**src/rtl/mem_ctrl_pkg.sv**
```systemverilog
// Shared encodings for the memory command sequencer and the hexDisplay stage.
// ERROR is all-zero so the display falls back to its default pattern.
package mem_ctrl_pkg;

  localparam int STATE_W = 12;
  localparam int DATA_W  = 16;

  localparam logic [11:0] ST_IDLE       = 12'h001;
  localparam logic [11:0] ST_READ_ST0   = 12'h002;
  localparam logic [11:0] ST_READ_ST1   = 12'h004;
  localparam logic [11:0] ST_READ_ST2   = 12'h008;
  localparam logic [11:0] ST_READ_WAIT  = 12'h010;
  localparam logic [11:0] ST_READ_DONE  = 12'h020;
  localparam logic [11:0] ST_WRITE_ST0  = 12'h040;
  localparam logic [11:0] ST_WRITE_ST1  = 12'h080;
  localparam logic [11:0] ST_WRITE_ST2  = 12'h100;
  localparam logic [11:0] ST_WRITE_ST3  = 12'h200;
  localparam logic [11:0] ST_WRITE_ST4  = 12'h400;
  localparam logic [11:0] ST_WRITE_WAIT = 12'h800;
  localparam logic [11:0] ST_ERROR      = 12'h000;

  function automatic logic is_wait(input logic [11:0] s);
    return (s == ST_READ_WAIT) || (s == ST_WRITE_WAIT);
  endfunction

  function automatic logic is_busy(input logic [11:0] s);
    return !((s == ST_IDLE) || (s == ST_READ_DONE) || (s == ST_ERROR));
  endfunction

  function automatic int cnt_width(input int a, input int b);
    int m;
    m = (a > b) ? a : b;
    return $clog2(m + 1);
  endfunction

endpackage

```
**src/rtl/mem_ctrl_fsm_step_timer.sv**
```systemverilog
// Loadable down-counter; done is high on the last cycle of the loaded interval.
module step_timer #(
  parameter int CNT_W = 8
) (
  input  logic             clk,
  input  logic             rst_n,
  input  logic             load,
  input  logic [CNT_W-1:0] load_val,
  output logic             done
);

  logic [CNT_W-1:0] cnt;

  always_ff @(posedge clk or negedge rst_n) begin
    if (!rst_n) begin
      cnt <= '0;
    end else if (load) begin
      cnt <= load_val;
    end else if (cnt != '0) begin
      cnt <= cnt - CNT_W'(1);
    end
  end

  assign done = (cnt <= CNT_W'(1));

endmodule

```
**src/rtl/mem_ctrl_fsm.sv**
```systemverilog
// One-hot command sequencer driving a req/ack memory port; state and read
// data feed the hexDisplay stage directly.
module mem_ctrl_fsm
  import mem_ctrl_pkg::*;
#(
  parameter int ADDR_W         = 8,
  parameter int STEP_CYCLES    = 1,
  parameter int TIMEOUT_CYCLES = 1024
) (
  input  logic              clk,
  input  logic              rst_n,
  input  logic              rd_go,
  input  logic              wr_go,
  input  logic              clr,
  input  logic [ADDR_W-1:0] addr_in,
  input  logic [15:0]       wdata_in,
  output logic [ADDR_W-1:0] mem_addr,
  output logic [15:0]       mem_wdata,
  output logic              mem_req,
  output logic              mem_we,
  input  logic              mem_ack,
  input  logic [15:0]       mem_rdata,
  output logic [11:0]       state,
  output logic [15:0]       rd_data,
  output logic              busy,
  output logic              err
);

  localparam int CNT_W = cnt_width(STEP_CYCLES, TIMEOUT_CYCLES);
  localparam logic [CNT_W-1:0] STEP_V    = CNT_W'(STEP_CYCLES);
  localparam logic [CNT_W-1:0] TIMEOUT_V = CNT_W'(TIMEOUT_CYCLES);

  logic [11:0]       next_state;
  logic [ADDR_W-1:0] addr_lat;
  logic [15:0]       wdata_lat;
  logic              tmr_done;
  logic              tmr_load;
  logic [CNT_W-1:0]  tmr_val;

  always_comb begin
    next_state = state;
    case (state)
      ST_IDLE: begin
        if (rd_go)      next_state = ST_READ_ST0;
        else if (wr_go) next_state = ST_WRITE_ST0;
      end
      ST_READ_DONE: begin
        if (rd_go)      next_state = ST_READ_ST0;
        else if (wr_go) next_state = ST_WRITE_ST0;
        else if (clr)   next_state = ST_IDLE;
      end
      ST_READ_ST0:   if (tmr_done) next_state = ST_READ_ST1;
      ST_READ_ST1:   if (tmr_done) next_state = ST_READ_ST2;
      ST_READ_ST2:   if (tmr_done) next_state = ST_READ_WAIT;
      ST_READ_WAIT: begin
        if (mem_ack)       next_state = ST_READ_DONE;
        else if (tmr_done) next_state = ST_ERROR;
      end
      ST_WRITE_ST0:  if (tmr_done) next_state = ST_WRITE_ST1;
      ST_WRITE_ST1:  if (tmr_done) next_state = ST_WRITE_ST2;
      ST_WRITE_ST2:  if (tmr_done) next_state = ST_WRITE_ST3;
      ST_WRITE_ST3:  if (tmr_done) next_state = ST_WRITE_ST4;
      ST_WRITE_ST4:  if (tmr_done) next_state = ST_WRITE_WAIT;
      ST_WRITE_WAIT: begin
        if (mem_ack)       next_state = ST_IDLE;
        else if (tmr_done) next_state = ST_ERROR;
      end
      ST_ERROR:      if (clr) next_state = ST_IDLE;
      default:       next_state = ST_IDLE;
    endcase
  end

  // One timer serves both the ST dwell and the WAIT timeout; it reloads on
  // every state change so it always counts cycles spent in the current state.
  always_comb begin
    tmr_load = (next_state != state);
    tmr_val  = is_wait(next_state) ? TIMEOUT_V : STEP_V;
  end

  step_timer #(
    .CNT_W(CNT_W)
  ) u_step_timer (
    .clk      (clk),
    .rst_n    (rst_n),
    .load     (tmr_load),
    .load_val (tmr_val),
    .done     (tmr_done)
  );

  // Outputs are registered from next_state so they line up with state.
  always_ff @(posedge clk or negedge rst_n) begin
    if (!rst_n) begin
      state     <= ST_IDLE;
      mem_req   <= 1'b0;
      mem_we    <= 1'b0;
      busy      <= 1'b0;
      err       <= 1'b0;
      rd_data   <= '0;
      mem_addr  <= '0;
      mem_wdata <= '0;
    end else begin
      state   <= next_state;
      mem_req <= is_wait(next_state);
      mem_we  <= (next_state == ST_WRITE_ST4) || (next_state == ST_WRITE_WAIT);
      busy    <= is_busy(next_state);
      err     <= (next_state == ST_ERROR);
      if ((state == ST_READ_WAIT) && mem_ack) rd_data <= mem_rdata;
      if ((state == ST_READ_ST1) || (state == ST_WRITE_ST2)) mem_addr <= addr_lat;
      if (state == ST_WRITE_ST2) mem_wdata <= wdata_lat;
    end
  end

  always_ff @(posedge clk) begin
    if ((state == ST_READ_ST0) || (state == ST_WRITE_ST0)) addr_lat <= addr_in;
    if (state == ST_WRITE_ST1) wdata_lat <= wdata_in;
  end

endmodule

```
**config.mk**
```make
export PLATFORM = asap7
export DESIGN_NAME = mem_ctrl_fsm
export DESIGN_NICKNAME = d
export VERILOG_FILES = /design/src/rtl/mem_ctrl_pkg.sv /design/src/rtl/mem_ctrl_fsm_step_timer.sv /design/src/rtl/mem_ctrl_fsm.sv
export SDC_FILE = /design/constraint.sdc
export NUM_CORES = 1
export LEC_CHECK = 0
export ABC_AREA = 1
export BUFFER_PORTS_ARGS = -buffer_cell BUFx2_ASAP7_75t_R
export CORE_MARGIN = 1
export CORE_UTILIZATION = 40
export CORNER = BC
export CTS_CLUSTER_SIZE = 28
export DETAILED_ROUTE_END_ITERATION = 16
export PLACE_DENSITY_LB_ADDON = 0.05
export SLEW_MARGIN = 20
export SYNTH_ARGS = -nofsm -noshare
export SYNTH_HDL_FRONTEND = slang
export SYNTH_SLANG_ARGS = --single-unit
```
**constraint.sdc**
```tcl
# times in ps, capacitances in fF
create_clock -name clk -period 580 [get_ports clk]
set_clock_uncertainty 10 [all_clocks]
set_input_delay 116 -clock clk [delete_from_list [all_inputs] [get_ports clk]]
set_output_delay 116 -clock clk [all_outputs]
set_load 0.5 [all_outputs]
```
# After elaboration in Yosys (flattened, before gate mapping)
# Cells that the tools add are included.
totals:
  wordCells: 63
  out_inout_bits: 56
  inputBits: 46
  regBits: 91
op_classes:
  muxes: 20
  eq_ne: 18
  reduce_logical: 12
  order_cmp: 1
  n_addsub: 1
ops:
  columns: ["operator", "n"]
  rows:
  - ["12-bit 2-to-1 mux", 16]
  - ["12-bit one-hot mux with 13 select lines", 1]
  - ["11-bit 2-to-1 mux", 3]
  - ["12-bit by 1-bit equality test with 1-bit output, second input constant", 2]
  - ["12-bit by 11-bit equality test with 1-bit output, second input constant", 2]
  - ["12-bit equality test, second input constant", 2]
  - ["12-bit by 5-bit equality test with 1-bit output, second input constant", 2]
  - ["12-bit by 6-bit equality test with 1-bit output, second input constant", 2]
  - ["12-bit logical NOT", 2]
  - ["12-bit by 10-bit equality test with 1-bit output, second input constant", 1]
  - ["12-bit by 2-bit equality test with 1-bit output, second input constant", 1]
  - ["12-bit by 3-bit equality test with 1-bit output, second input constant", 1]
  - ["12-bit by 4-bit equality test with 1-bit output, second input constant", 1]
  - ["12-bit by 7-bit equality test with 1-bit output, second input constant", 1]
  - ["12-bit by 8-bit equality test with 1-bit output, second input constant", 1]
  - ["12-bit by 9-bit equality test with 1-bit output, second input constant", 1]
  - ["12-bit inequality test", 1]
  - ["11-bit by 1-bit less-or-equal comparator with 1-bit output, second input constant", 1]
  - ["11-bit nonzero test", 1]
  - ["11-bit by 1-bit subtractor with 11-bit output, second input constant", 1]
  - ["1-bit logical OR", 6]
  - ["2-bit nonzero test", 1]
  - ["1-bit logical AND", 1]
  - ["1-bit logical NOT", 1]

# Longest topological paths before layout
# Gate-level depths: netlist of the first run.
logic_depth:
  ltp_word: 8
  mapped_depth: 13

# By module
# A second synthesis of the first run with hierarchy kept.
hier_totals:
  hier_cells: 582
  area_unflattened_um2: 76.501
modules_own_cells:
  columns: ["module", "seq_area_each_um2", "cells_per_inst", "instances", "area_each_um2"]
  rows:
  - ["mem_ctrl_fsm", 28.227, 503, 1, 65.435]
  - ["step_timer", 4.170, 79, 1, 11.066]

# Worst setup path before layout of the first run
# Ideal clock, no wire load.
synth_path:
  kind: "register to register"
  from: "register state[5]"
  to: "register u_step_timer.cnt[10]"
  path_stages_with_launch: 12
  setup_slack_ps: 319.0
  required_ps: 555.0
  arrival_time_ps: 236.0
  n_path_buf: 0
  cell_sequence: "DFFASRHQNx1 NAND2x2 NOR2x2 NAND2x2 INVx3 NAND2x2 NAND2x2 NOR3x2 AOI21x1 NOR2x2 NAND2x2 NAND2x1"
synth_between:
  elab_chain_cells: 8
  elab_cells_between_ends: 37
  classes_between: "eq/ne: 15; mux: 19; reduce/logical: 3"
synth_rtl:
  columns: ["item", "line_no", "rtl"]
  rows:
  - ["from (decl)", "mem_ctrl_fsm.sv:23", "output logic [11:0] state,"]
  - ["from (signal assigned)", "mem_ctrl_fsm.sv:102", "state <= next_state;"]
  - ["12-bit 2-to-1 mux", "mem_ctrl_fsm.sv:50, mem_ctrl_fsm.sv:68", null]
  - ["12-bit 2-to-1 mux", "mem_ctrl_fsm.sv:49", "else if (wr_go) next_state = ST_WRITE_ST0;"]
  - ["12-bit 2-to-1 mux", "mem_ctrl_fsm.sv:48", "if (rd_go) next_state = ST_READ_ST0;"]
  - ["12-bit one-hot mux with 13 select lines", "mem_ctrl_fsm.sv:42", "case (state)"]
  - ["12-bit by 5-bit equality test with 1-bit output / 12-bit equality test (equally long branches)", "mem_ctrl_pkg.sv:23", "return (s == ST_READ_WAIT) || (s == ST_WRITE_WAIT);"]
  - ["1-bit logical OR", "mem_ctrl_pkg.sv:23", null]
  - ["11-bit 2-to-1 mux", "mem_ctrl_fsm.sv:77", "tmr_val = is_wait(next_state) ? TIMEOUT_V : STEP_V;"]
  - ["11-bit 2-to-1 mux", "mem_ctrl_fsm_step_timer.sv:17", "end else if (load) begin"]
  - ["to (signal assigned)", "mem_ctrl_fsm_step_timer.sv:18", "cnt <= load_val;"]
  - ["to (signal assigned)", "mem_ctrl_fsm_step_timer.sv:20", "cnt <= cnt - CNT_W'(1);"]
  - ["to (decl)", "mem_ctrl_fsm_step_timer.sv:12", "logic [CNT_W-1:0] cnt;"]
# Parallel ways exist; a longest one is shown, timed or not.
# A chain may end at the register's enable or synchronous reset.

# Final worst setup path of the first run
layout_path:
  from: "register state[0]"
  to: "register u_step_timer.cnt[10]"
# The elaborated chain is that of the path after synthesis.

==> out/metrics.csv, run 1 <==
stage;metric;value;unit
power;P per Cell Area;14300;nW/um2
detailed_routing;DR WL/cell;1.62;um
die;Total Die Area;232;um2
worst_setup_path;Setup crit end kind;flip-flop;
sta;Final min period;337;ps
clock_tree;clock root cell;BUFx4;
placed_design;DP Area;81.9;um2
logic_synthesis;asr flop ratio synth;73.6;%
detailed_routing;Routed WL;1270;um
die;core region area;171;um2
final_layout;share of layout cells above drive strength 1;25.9;%
die;initial core utilization;41.0;%
sta;RSZ-0062 raised after global routing;false;
die;row cnt;48;
logic_synthesis;Syn Inst Count;520;
detailed_routing;Final ANT Viol Nets;0;
detailed_routing;# DRC;0;
global_route;largest net degree at the start of global routing;44;
worst_setup_path;startpoint types;flip-flop;
clock_tree;# H-tree levels;3;
clock_tree;CTS tree;built;
worst_setup_path;worst-path maximum fanout;37;
die;Die Ht;15.2;um
sta;TNS Setup;0;ps
final_layout;Layout fillers;961;
final_layout;most common cell after layout, fill and taps aside;BUFx2;
sta;fmax;2970;MHz
final_layout;most frequent cells in the layout;BUFx2, NOR2x1, INVx1;
worst_setup_path;worst path arrival time;361;ps
sta;Max-slew headroom;30.5;%
power;Leakage;42.6;nW
sta;worst slew pin tran;222;ps
global_route;GRT Util Overall;7.07;%
final_layout;NumNets Final;732;
power;VDD IR max;2.59;mV
placed_design;GP Congestion;0.540;
logic_synthesis;syn avg cell area;0.135;um2
sta;final setup vio count;0;
sta;Slew Viols, Final;0;
placed_design;HPWL Detailed;984;um
die;I/O pin count;102;
final_layout;post-route cell area;83.6;um2
final_layout;Core Util, Final;49.0;%
worst_setup_path;Critical Path RT;605;ps
clock_tree;CTS Buf Count;9;
die;die width;15.2;um
logic_synthesis;Seq/Total Area, Yosys;46.3;%
final_layout;diode count;0;
sta;Final Cycle Share;58.0;%
clock_tree;CTS clock-pin slew for the worst setup and hold paths;21;ps
detailed_routing;Via Count;4506;
logic_synthesis;post-synthesis cell type count;30;
worst_setup_path;Worst Reg-to-Reg Cells;9;
placed_design;number of port buffers;101;
detailed_routing;first-pass detailed-route iteration total;4;
logic_synthesis;post-synthesis register bit count;91;
global_route;global-route wire length before repair;2080;um
global_route;gr ovfl total;0;
sta;final-report hold violation count;0;
worst_hold_path;Hold Path Depth;2;
logic_synthesis;top_reg_cell synth;DFFASRHQNx1;
clock_tree;Worst-Skew Late Latency;49;ps
job;# Max-Cap Violations;0;
logic_synthesis;Netlist Area Pre-Place;70.0;um2
final_layout;synthesis-to-layout area growth;19.5;%
logic_synthesis;Ys Warns;1;
clock_tree;# hold bufs at CTS;0;
status;status;finished clean;
clock_tree;Longest Clk Path Bufs;2;
global_route;vias in the first global route;4393;
clock_tree;postcts setup bufs;0;
detailed_routing;DR iter-0 viols;46;
clock_tree;clock sink count;91;
clock_tree;# resized after CTS;0;
worst_setup_path;crit path kind;flip-flop to flip-flop;
worst_hold_path;Worst Hold Class;flip-flop to flip-flop;
detailed_routing;vias per inst;5.73;
-- registers in the layout (all words and copies together), names as in the netlist --
| signal | cells |
|---|---|
| addr_lat | 8 |
| busy | 1 |
| err | 1 |
| mem_addr | 8 |
| mem_req | 1 |
| mem_wdata | 16 |
| mem_we | 1 |
| rd_data | 16 |
| state | 12 |
| u_step_timer.cnt | 11 |
| wdata_lat | 16 |
-- area by class of cell --
type,instances,area (um2),share of cell area (%)
Timing Repair Buffer,102,7.45,8.91
Clock inverter,3,0.248,0.296
Clock buffer,13,1.46,1.74
Inverter,95,4.26,5.09
Multi-Input combinational cell,320,32.1,38.4
Tie cell,67,2.93,3.50
Tap cell,96,2.80,3.35
Sequential cell,91,32.4,38.7
-- report_power, final --
part,switching (mW),total [mW],internal (mW)
Clock,0.0809,0.143,0.0624
Combinational,0.419,0.674,0.255
Sequential,0.0512,0.377,0.325
-- cell usage after synthesis (all sizes together), types with 5 or more instances --
| cell type | n | share of area, % |
|---|---|---|
| NAND3 | 10 | 2.7 |
| BUF | 13 | 1.7 |
| AOI21 | 10 | 1.7 |
| DFFASRHQN | 67 | 36 |
| OAI21 | 13 | 2.2 |
| OA21 | 21 | 3.1 |
| NOR2 | 101 | 13 |
| NAND2 | 76 | 10 |
| DFFHQN | 24 | 10 |
| AND4 | 5 | 0.73 |
| AO21 | 56 | 7.0 |
| AND2 | 8 | 1.0 |
| NOR3 | 8 | 2.0 |
| INV | 95 | 6.1 |
-- stage by stage --
step                      power (mW)  std cells  setup WS (ps)  hold slack [ps]
after floorplan                0.953        586            319             34.8
after global placement          1.06        771            227             35.4
after detailed placement        1.06        771            224             35.6
after CTS                       1.21        787            237             33.4
after global routing            1.25        787            222             34.6
final                           1.19        787            243             33.0
-- worst paths after layout --
path                              from              endpoint  slack [ps]
min reg2reg                addr_lat[0]           mem_addr[0]          33
min                        addr_lat[0]           mem_addr[0]          33
max                           state[0]  u_step_timer.cnt[10]         243
max in group asynchronous        rst_n         mem_wdata[12]         411
max reg2reg                   state[0]  u_step_timer.cnt[10]         243
min in group asynchronous        rst_n            rd_data[2]          67
-- routing by layer --
metal	routed length [um]	track usage (%)	up-vias
M5	59	2.91	0
M2	543	16.6	2396
M3	573	13.0	195
M7	0	0	-
M4	97	2.39	61
M6	0	0	0
M1	-	-	1854
-- critical path, cell delays in order (launching register included) --
cell and delay (ps):
DFFASRHQNx1 64, NAND2x2 17, NOR2x2 26, NAND3x2 70, NAND2x2 41, NOR3x2 16, AOI21x1 22, NOR2x2 29
NAND2x2 9, NAND2x1 8
-- cells by family after synthesis --
kind of cell | count (synthesis) | share of synthesized area, %
AO/OA/AOI/OAI | 101 | 14.1
XOR/XNOR | 3 | 0.687
buffers and inverters | 108 | 7.81
flip-flops | 91 | 46.3
other | 1 | 0.0625
AND/OR/NAND/NOR | 216 | 31.1
No activity file was read; power rests on OpenSTA's default activity.
==> inputs of run 2 (changes only) <==
clock period = 271 ps   (was 580 ps; I/O delays follow)
==> run 2 against run 1 <==
Effect of this change: sequential cell count did not move; final area increased by 2.9%; register-to-register slack lost 230 ps; core utilization is 1.4 points higher; die area stayed put; wire length is 2.4% higher; critical path depth grew 2; setup slack got worse by 230 ps; critical endpoint is now u_step_timer.cnt[5].
==> out/metrics.csv, run 2 (same netlist as run 1, synthesis figures left out) <==
stage;metric;value;unit
status;status;finished clean;
final_layout;Storage cell area;32.4;um2
die;core region area;171;um2
power;share of power burned in registers;30.0;%
final_layout;most common cell after layout, fill and taps aside;BUFx2;
sta;RSZ-0062 raised after global routing;false;
detailed_routing;Final ANT Viol Nets;0;
worst_setup_path;startpoint types;flip-flop;
worst_setup_path;worst-path maximum fanout;9;
clock_tree;Worst-Skew Late Latency;50;ps
detailed_routing;# DRC;0;
power;Leakage;45.7;nW
worst_setup_path;Worst Reg-to-Reg Cells;11;
worst_setup_path;crit path kind;flip-flop to flip-flop;
power;VDD IR max;6.93;mV
detailed_routing;Via Count;4640;
detailed_routing;DR WL/cell;1.60;um
die;Die Ht;15.2;um
die;Total Die Area;232;um2
clock_tree;Longest Clk Path Bufs;2;
detailed_routing;vias per inst;5.71;
clock_tree;CTS Buf Count;9;
clock_tree;CTS tree;built;
clock_tree;clock sink count;91;
detailed_routing;Routed WL;1300;um
sta;Final Cycle Share;96.3;%
global_route;largest net degree at the start of global routing;38;
final_layout;Core Util, Final;50.4;%
power;Comb power frac;58.0;%
clock_tree;CTS clock-pin slew for the worst setup and hold paths;22;ps
worst_hold_path;Worst Hold Launch;wdata_in[13];
power;Clk pwr share;12.1;%
job;# Max-Cap Violations;0;
worst_setup_path;critical path launch point;state[10];
final_layout;NumNets Final;757;
power;Internal;1.46;mW
final_layout;diode count;0;
final_layout;Final Non-Filler Cells;812;
worst_setup_path;reg-to-reg slack, setup;10;ps
detailed_routing;DR iter-0 viols;90;
detailed_routing;first-pass detailed-route iteration total;4;
power;switch share;45.2;%
detailed_routing;Routed M3 length;609;um
final_layout;Top Registers;mem_wdata (16), rd_data (16), wdata_lat (16);
placed_design;HPWL Detailed;1010;um
sta;Max-slew headroom;75.1;%
placed_design;number of port buffers;101;
final_layout;share of layout cells above drive strength 1;28.5;%
sta;Slew Viols, Final;0;
die;die width;15.2;um
global_route;global-route wire length before repair;2120;um
sta;final setup vio count;0;
clock_tree;clock root cell;BUFx4;
worst_setup_path;Setup crit end kind;flip-flop;
sta;worst slew pin tran;79.6;ps
clock_tree;# H-tree levels;3;
global_route;gr ovfl total;0;
die;I/O pin count;102;
detailed_routing;M4 WL;115;um
placed_design;cell total after placement;788;
sta;fmax;3830;MHz
sta;Final min period;261;ps
final_layout;Layout fillers;943;
power;P per Cell Area;30900;nW/um2
placed_design;GP Congestion;0.558;
worst_hold_path;Worst Hold Class;input port to flip-flop;
worst_setup_path;Critical R2R Launch;state[10];
worst_setup_path;Critical Path RT;296;ps
die;initial core utilization;41.0;%
final_layout;most frequent cells in the layout;BUFx2, NOR2x1, INVx1;
worst_setup_path;reg2reg end;u_step_timer.cnt[5];
detailed_routing;WL M2;522;um
global_route;vias in the first global route;4405;
final_layout;synthesis-to-layout area growth;23.0;%
sta;final-report hold violation count;0;
die;row cnt;48;
global_route;GRT Util Overall;7.17;%
sta;TNS Setup;0;ps
final_layout;area of the multi-input gates;32.1;um2
worst_setup_path;worst path arrival time;286;ps
worst_setup_path;Critical Path Sink;u_step_timer.cnt[5];
power;total net switching power;1.20;mW
-- run 2: per-stage QoR --
stage,hold WS [ps],instance area (um2),power [mW],worst slack [ps]
2_1_floorplan,18.4,72.9,2.04,9.98
3_3_place_gp,35.2,83.5,2.31,16.6
3_5_place_dp,35.5,83.5,2.32,12.3
4_1_cts,0.654,85.3,2.64,6.89
5_1_grt,1.27,86.1,2.78,0.793
6_report,4.96,86.1,2.66,10.1
-- run 2: power groups by stage --
stage / logic (mW) / clock network [mW] / registers (mW)
4_1_cts: 1.51 / 0.328 / 0.800
3_5_place_dp: 1.50 / 0 / 0.815
3_3_place_gp: 1.50 / 0 / 0.814
5_1_grt: 1.63 / 0.343 / 0.808
2_1_floorplan: 1.23 / 0 / 0.808
6_report: 1.54 / 0.322 / 0.798
-- run 2: cell type report --
type | count | share of cell area (%)
timing repair buffer | 127 | 11.4
multi-input combinational | 320 | 37.3
clock inverter | 5 | 0.474
tie | 67 | 3.41
inverter | 95 | 4.95
sequential | 91 | 37.6
clock buffer | 11 | 1.61
tap | 96 | 3.25
-- run 2: worst min path at each step --
stage,slack [ps],end,cells after the start
detailed placement,36,mem_addr[0],2
CTS,0.7,rd_data[4],1
finish,5,wdata_lat[13],2
global route,1,wdata_lat[8],2
global placement,35,mem_addr[7],2
floorplan,18,state[0],0
-- run 2: worst max-delay path: stages (launching register included) --
cell and delay (ps):
DFFASRHQNx1 55, NAND2x2 14, NOR2x2 24, NAND2x2 19, NOR2x2 9, NAND2x1 14
NAND3x1 24, INVx2 10, AOI21x1 15, NOR2x2 19, BUFx6f 20, NOR2x1 8
-- run 2: per-layer routing --
metal	vias up	track usage, %	share of wire (%)
M1	1904	-	-
M2	2470	16.1	40
M3	213	13.8	47
M4	53	2.59	8.8
M5	0	2.77	4.2
M6	0	0	0
M7	-	0	0
-- run 2: what timing repair did --
| action | CTS | global route |
|---|---|---|
| hold buffers | 0 | 1 |
| setup buffers | 0 | 7 |
| endpoints found under the setup margin | 0 | 1 |
| gates resized for setup | 0 | 0 |
| hold endpoints to repair | 0 | 3 |
==> inputs of run 3 (changes only) <==
--- a/config.mk
+++ b/config.mk
@@ -8,4 +8,5 @@
 export ABC_AREA = 1
 export BUFFER_PORTS_ARGS = -buffer_cell BUFx2_ASAP7_75t_R
+export CORE_ASPECT_RATIO = 2
 export CORE_MARGIN = 1
 export CORE_UTILIZATION = 40
--- a/constraint.sdc
+++ b/constraint.sdc
@@ -4,3 +4,3 @@
 set_input_delay 54.2 -clock clk [delete_from_list [all_inputs] [get_ports clk]]
 set_output_delay 54.2 -clock clk [all_outputs]
-set_load 0.5 [all_outputs]
+set_load 2 [all_outputs]
==> run 3 against run 2 <==
Effect of this change: core utilization up 0.62 points; clock power up 2%; largest power group unchanged; global-route usage up 0.36 points; hold slack worse by 3.6 ps; clock-buffer cell count up 1.
==> out/metrics.csv, run 3 (same netlist as run 1, synthesis figures left out) <==
stage;metric;value;unit
worst_hold_path;Worst Hold Class;input port to async pin;
worst_setup_path;Critical Path RT;297;ps
detailed_routing;# DRC;0;
power;Internal;1.45;mW
clock_tree;Worst-Skew Late Latency;49;ps
power;P per Cell Area;31200;nW/um2
die;initial core utilization;41.0;%
power;Clk pwr share;12.1;%
sta;Final Cycle Share;96.8;%
die;die width;11.4;um
final_layout;post-route cell area;87.0;um2
worst_setup_path;worst path arrival time;289;ps
sta;RSZ-0062 raised after global routing;false;
power;Comb power frac;58.5;%
clock_tree;CTS Buf Count;9;
worst_setup_path;CP delay by family, top;simple AND/OR/NAND/NOR gates;
power;VDD IR max;8.04;mV
detailed_routing;Routed WL;1370;um
final_layout;most frequent cells in the layout;BUFx2, NOR2x1, INVx1;
worst_setup_path;slowest cell on the critical path;DFFASRHQNx1;
final_layout;area of the multi-input gates;32.1;um2
global_route;gr ovfl total;0;
sta;worst hold slack;1.37;ps
power;total net switching power;1.27;mW
global_route;largest net degree at the start of global routing;33;
placed_design;HPWL Detailed;1130;um
final_layout;Storage cell area;32.4;um2
sta;fmax;3810;MHz
detailed_routing;DR iter-0 viols;53;
die;Die Ht;20.7;um
sta;Max-slew headroom;68.7;%
worst_setup_path;WP buf/inv;0;
placed_design;number of port buffers;101;
worst_setup_path;Crit path largest cell delay;54;ps
global_route;GRT Util Overall;7.53;%
worst_setup_path;worst-path maximum fanout;9;
global_route;global-route wire length before repair;2230;um
clock_tree;clock root cell;BUFx4;
clock_tree;CTS clock-pin slew for the worst setup and hold paths;20;ps
die;core region area;171;um2
job;# Max-Cap Violations;0;
final_layout;Core Util, Final;51.0;%
detailed_routing;DR WL/cell;1.62;um
clock_tree;# H-tree levels;3;
worst_setup_path;crit path kind;flip-flop to flip-flop;
final_layout;share of layout cells above drive strength 1;28.0;%
die;Total Die Area;235;um2
final_layout;most common cell after layout, fill and taps aside;BUFx2;
final_layout;Top Registers;mem_wdata (16), rd_data (16), wdata_lat (16);
sta;Final min period;262;ps
clock_tree;clock sink count;91;
placed_design;GP Congestion;0.582;
worst_setup_path;Setup crit end kind;flip-flop;
sta;final setup vio count;0;
status;status;finished clean;
clock_tree;Longest Clk Path Bufs;2;
worst_setup_path;crit-path cells;NAND2x2 > NOR2x2 > NAND2x2 > NOR2x1 > NAND2x1 > NAND2x1 > AOI21x1 > NAND2x1 > NOR2x2 > NAND2x2 > NAND2x1;
sta;Slew Viols, Final;0;
sta;worst slew pin tran;100;ps
detailed_routing;Via Count;4636;
power;share of power burned in registers;29.5;%
worst_setup_path;most used cell, CP;NAND2x1;
worst_setup_path;startpoint types;flip-flop;
power;Leakage;45.1;nW
final_layout;diode count;0;
clock_tree;CTS tree;built;
sta;TNS Setup;0;ps
sta;final-report hold violation count;0;
detailed_routing;first-pass detailed-route iteration total;3;
final_layout;NumNets Final;751;
final_layout;synthesis-to-layout area growth;24.3;%
placed_design;DP Area;84.7;um2
die;row cnt;68;
detailed_routing;vias per inst;5.48;
power;switch share;46.7;%
final_layout;Layout fillers;964;
die;I/O pin count;102;
detailed_routing;Final ANT Viol Nets;0;
global_route;vias in the first global route;4698;
-- run 3: timing repair --
item	4_1_cts	5_1_grt
hold buffers	0	0
setup buffers	0	2
endpoints found under the setup margin	0	2
gates resized for setup	0	1
-- run 3: path summary, 6_finish.rpt --
| check | from | endpoint | slack (ps) | depth (start not counted) |
|---|---|---|---|---|
| max | state[8] | u_step_timer.cnt[10] | 9 | 11 |
| min | rst_n | err | 1 | 1 |
| max reg2reg | state[8] | u_step_timer.cnt[10] | 9 | 11 |
| min reg2reg | addr_lat[1] | mem_addr[1] | 34 | 2 |
| max in group asynchronous | rst_n | state[3] | 184 | 2 |
| min in group clk | wdata_in[13] | wdata_lat[13] | 6 | 2 |
-- run 3: layout make-up --
type	count	share of cell area, %
clock buffers	12	1.73
flip-flops and latches	91	37.2
clock inverters	4	0.654
tie cells	67	3.37
multi-input cells	320	37.0
well taps	136	4.56
inverters	95	4.89
repair buffers	121	10.6
-- run 3: routing by layer --
metal  wire length [um]  global-route usage (%)  vias to the layer above
M7                    0                       0                        -
M6                    0                       0                        0
M5                   71                    3.39                        0
M4                  101                    2.46                       67
M3                  765                    17.2                      202
M2                  434                    13.3                     2474
M1                    -                       -                     1893
-- run 3: power groups by stage --
stage          clock network (mW)  registers (mW)  logic [mW]
2_1_floorplan                   0           0.808        1.29
4_1_cts                     0.335           0.801        1.60
3_5_place_dp                    0           0.816        1.60
3_3_place_gp                    0           0.814        1.59
5_1_grt                     0.348           0.809        1.67
6_report                    0.327           0.800        1.59
-- run 3: stage by stage --
| stage | setup slack, ps | power, mW | instances |
|---|---|---|---|
| 2_1_floorplan | 9.98 | 2.09 | 586 |
| 3_3_place_gp | 16.2 | 2.40 | 828 |
| 3_5_place_dp | 12.1 | 2.41 | 828 |
| 4_1_cts | 7.72 | 2.74 | 844 |
| 5_1_grt | 0.227 | 2.83 | 846 |
| 6_report | 8.79 | 2.71 | 846 |
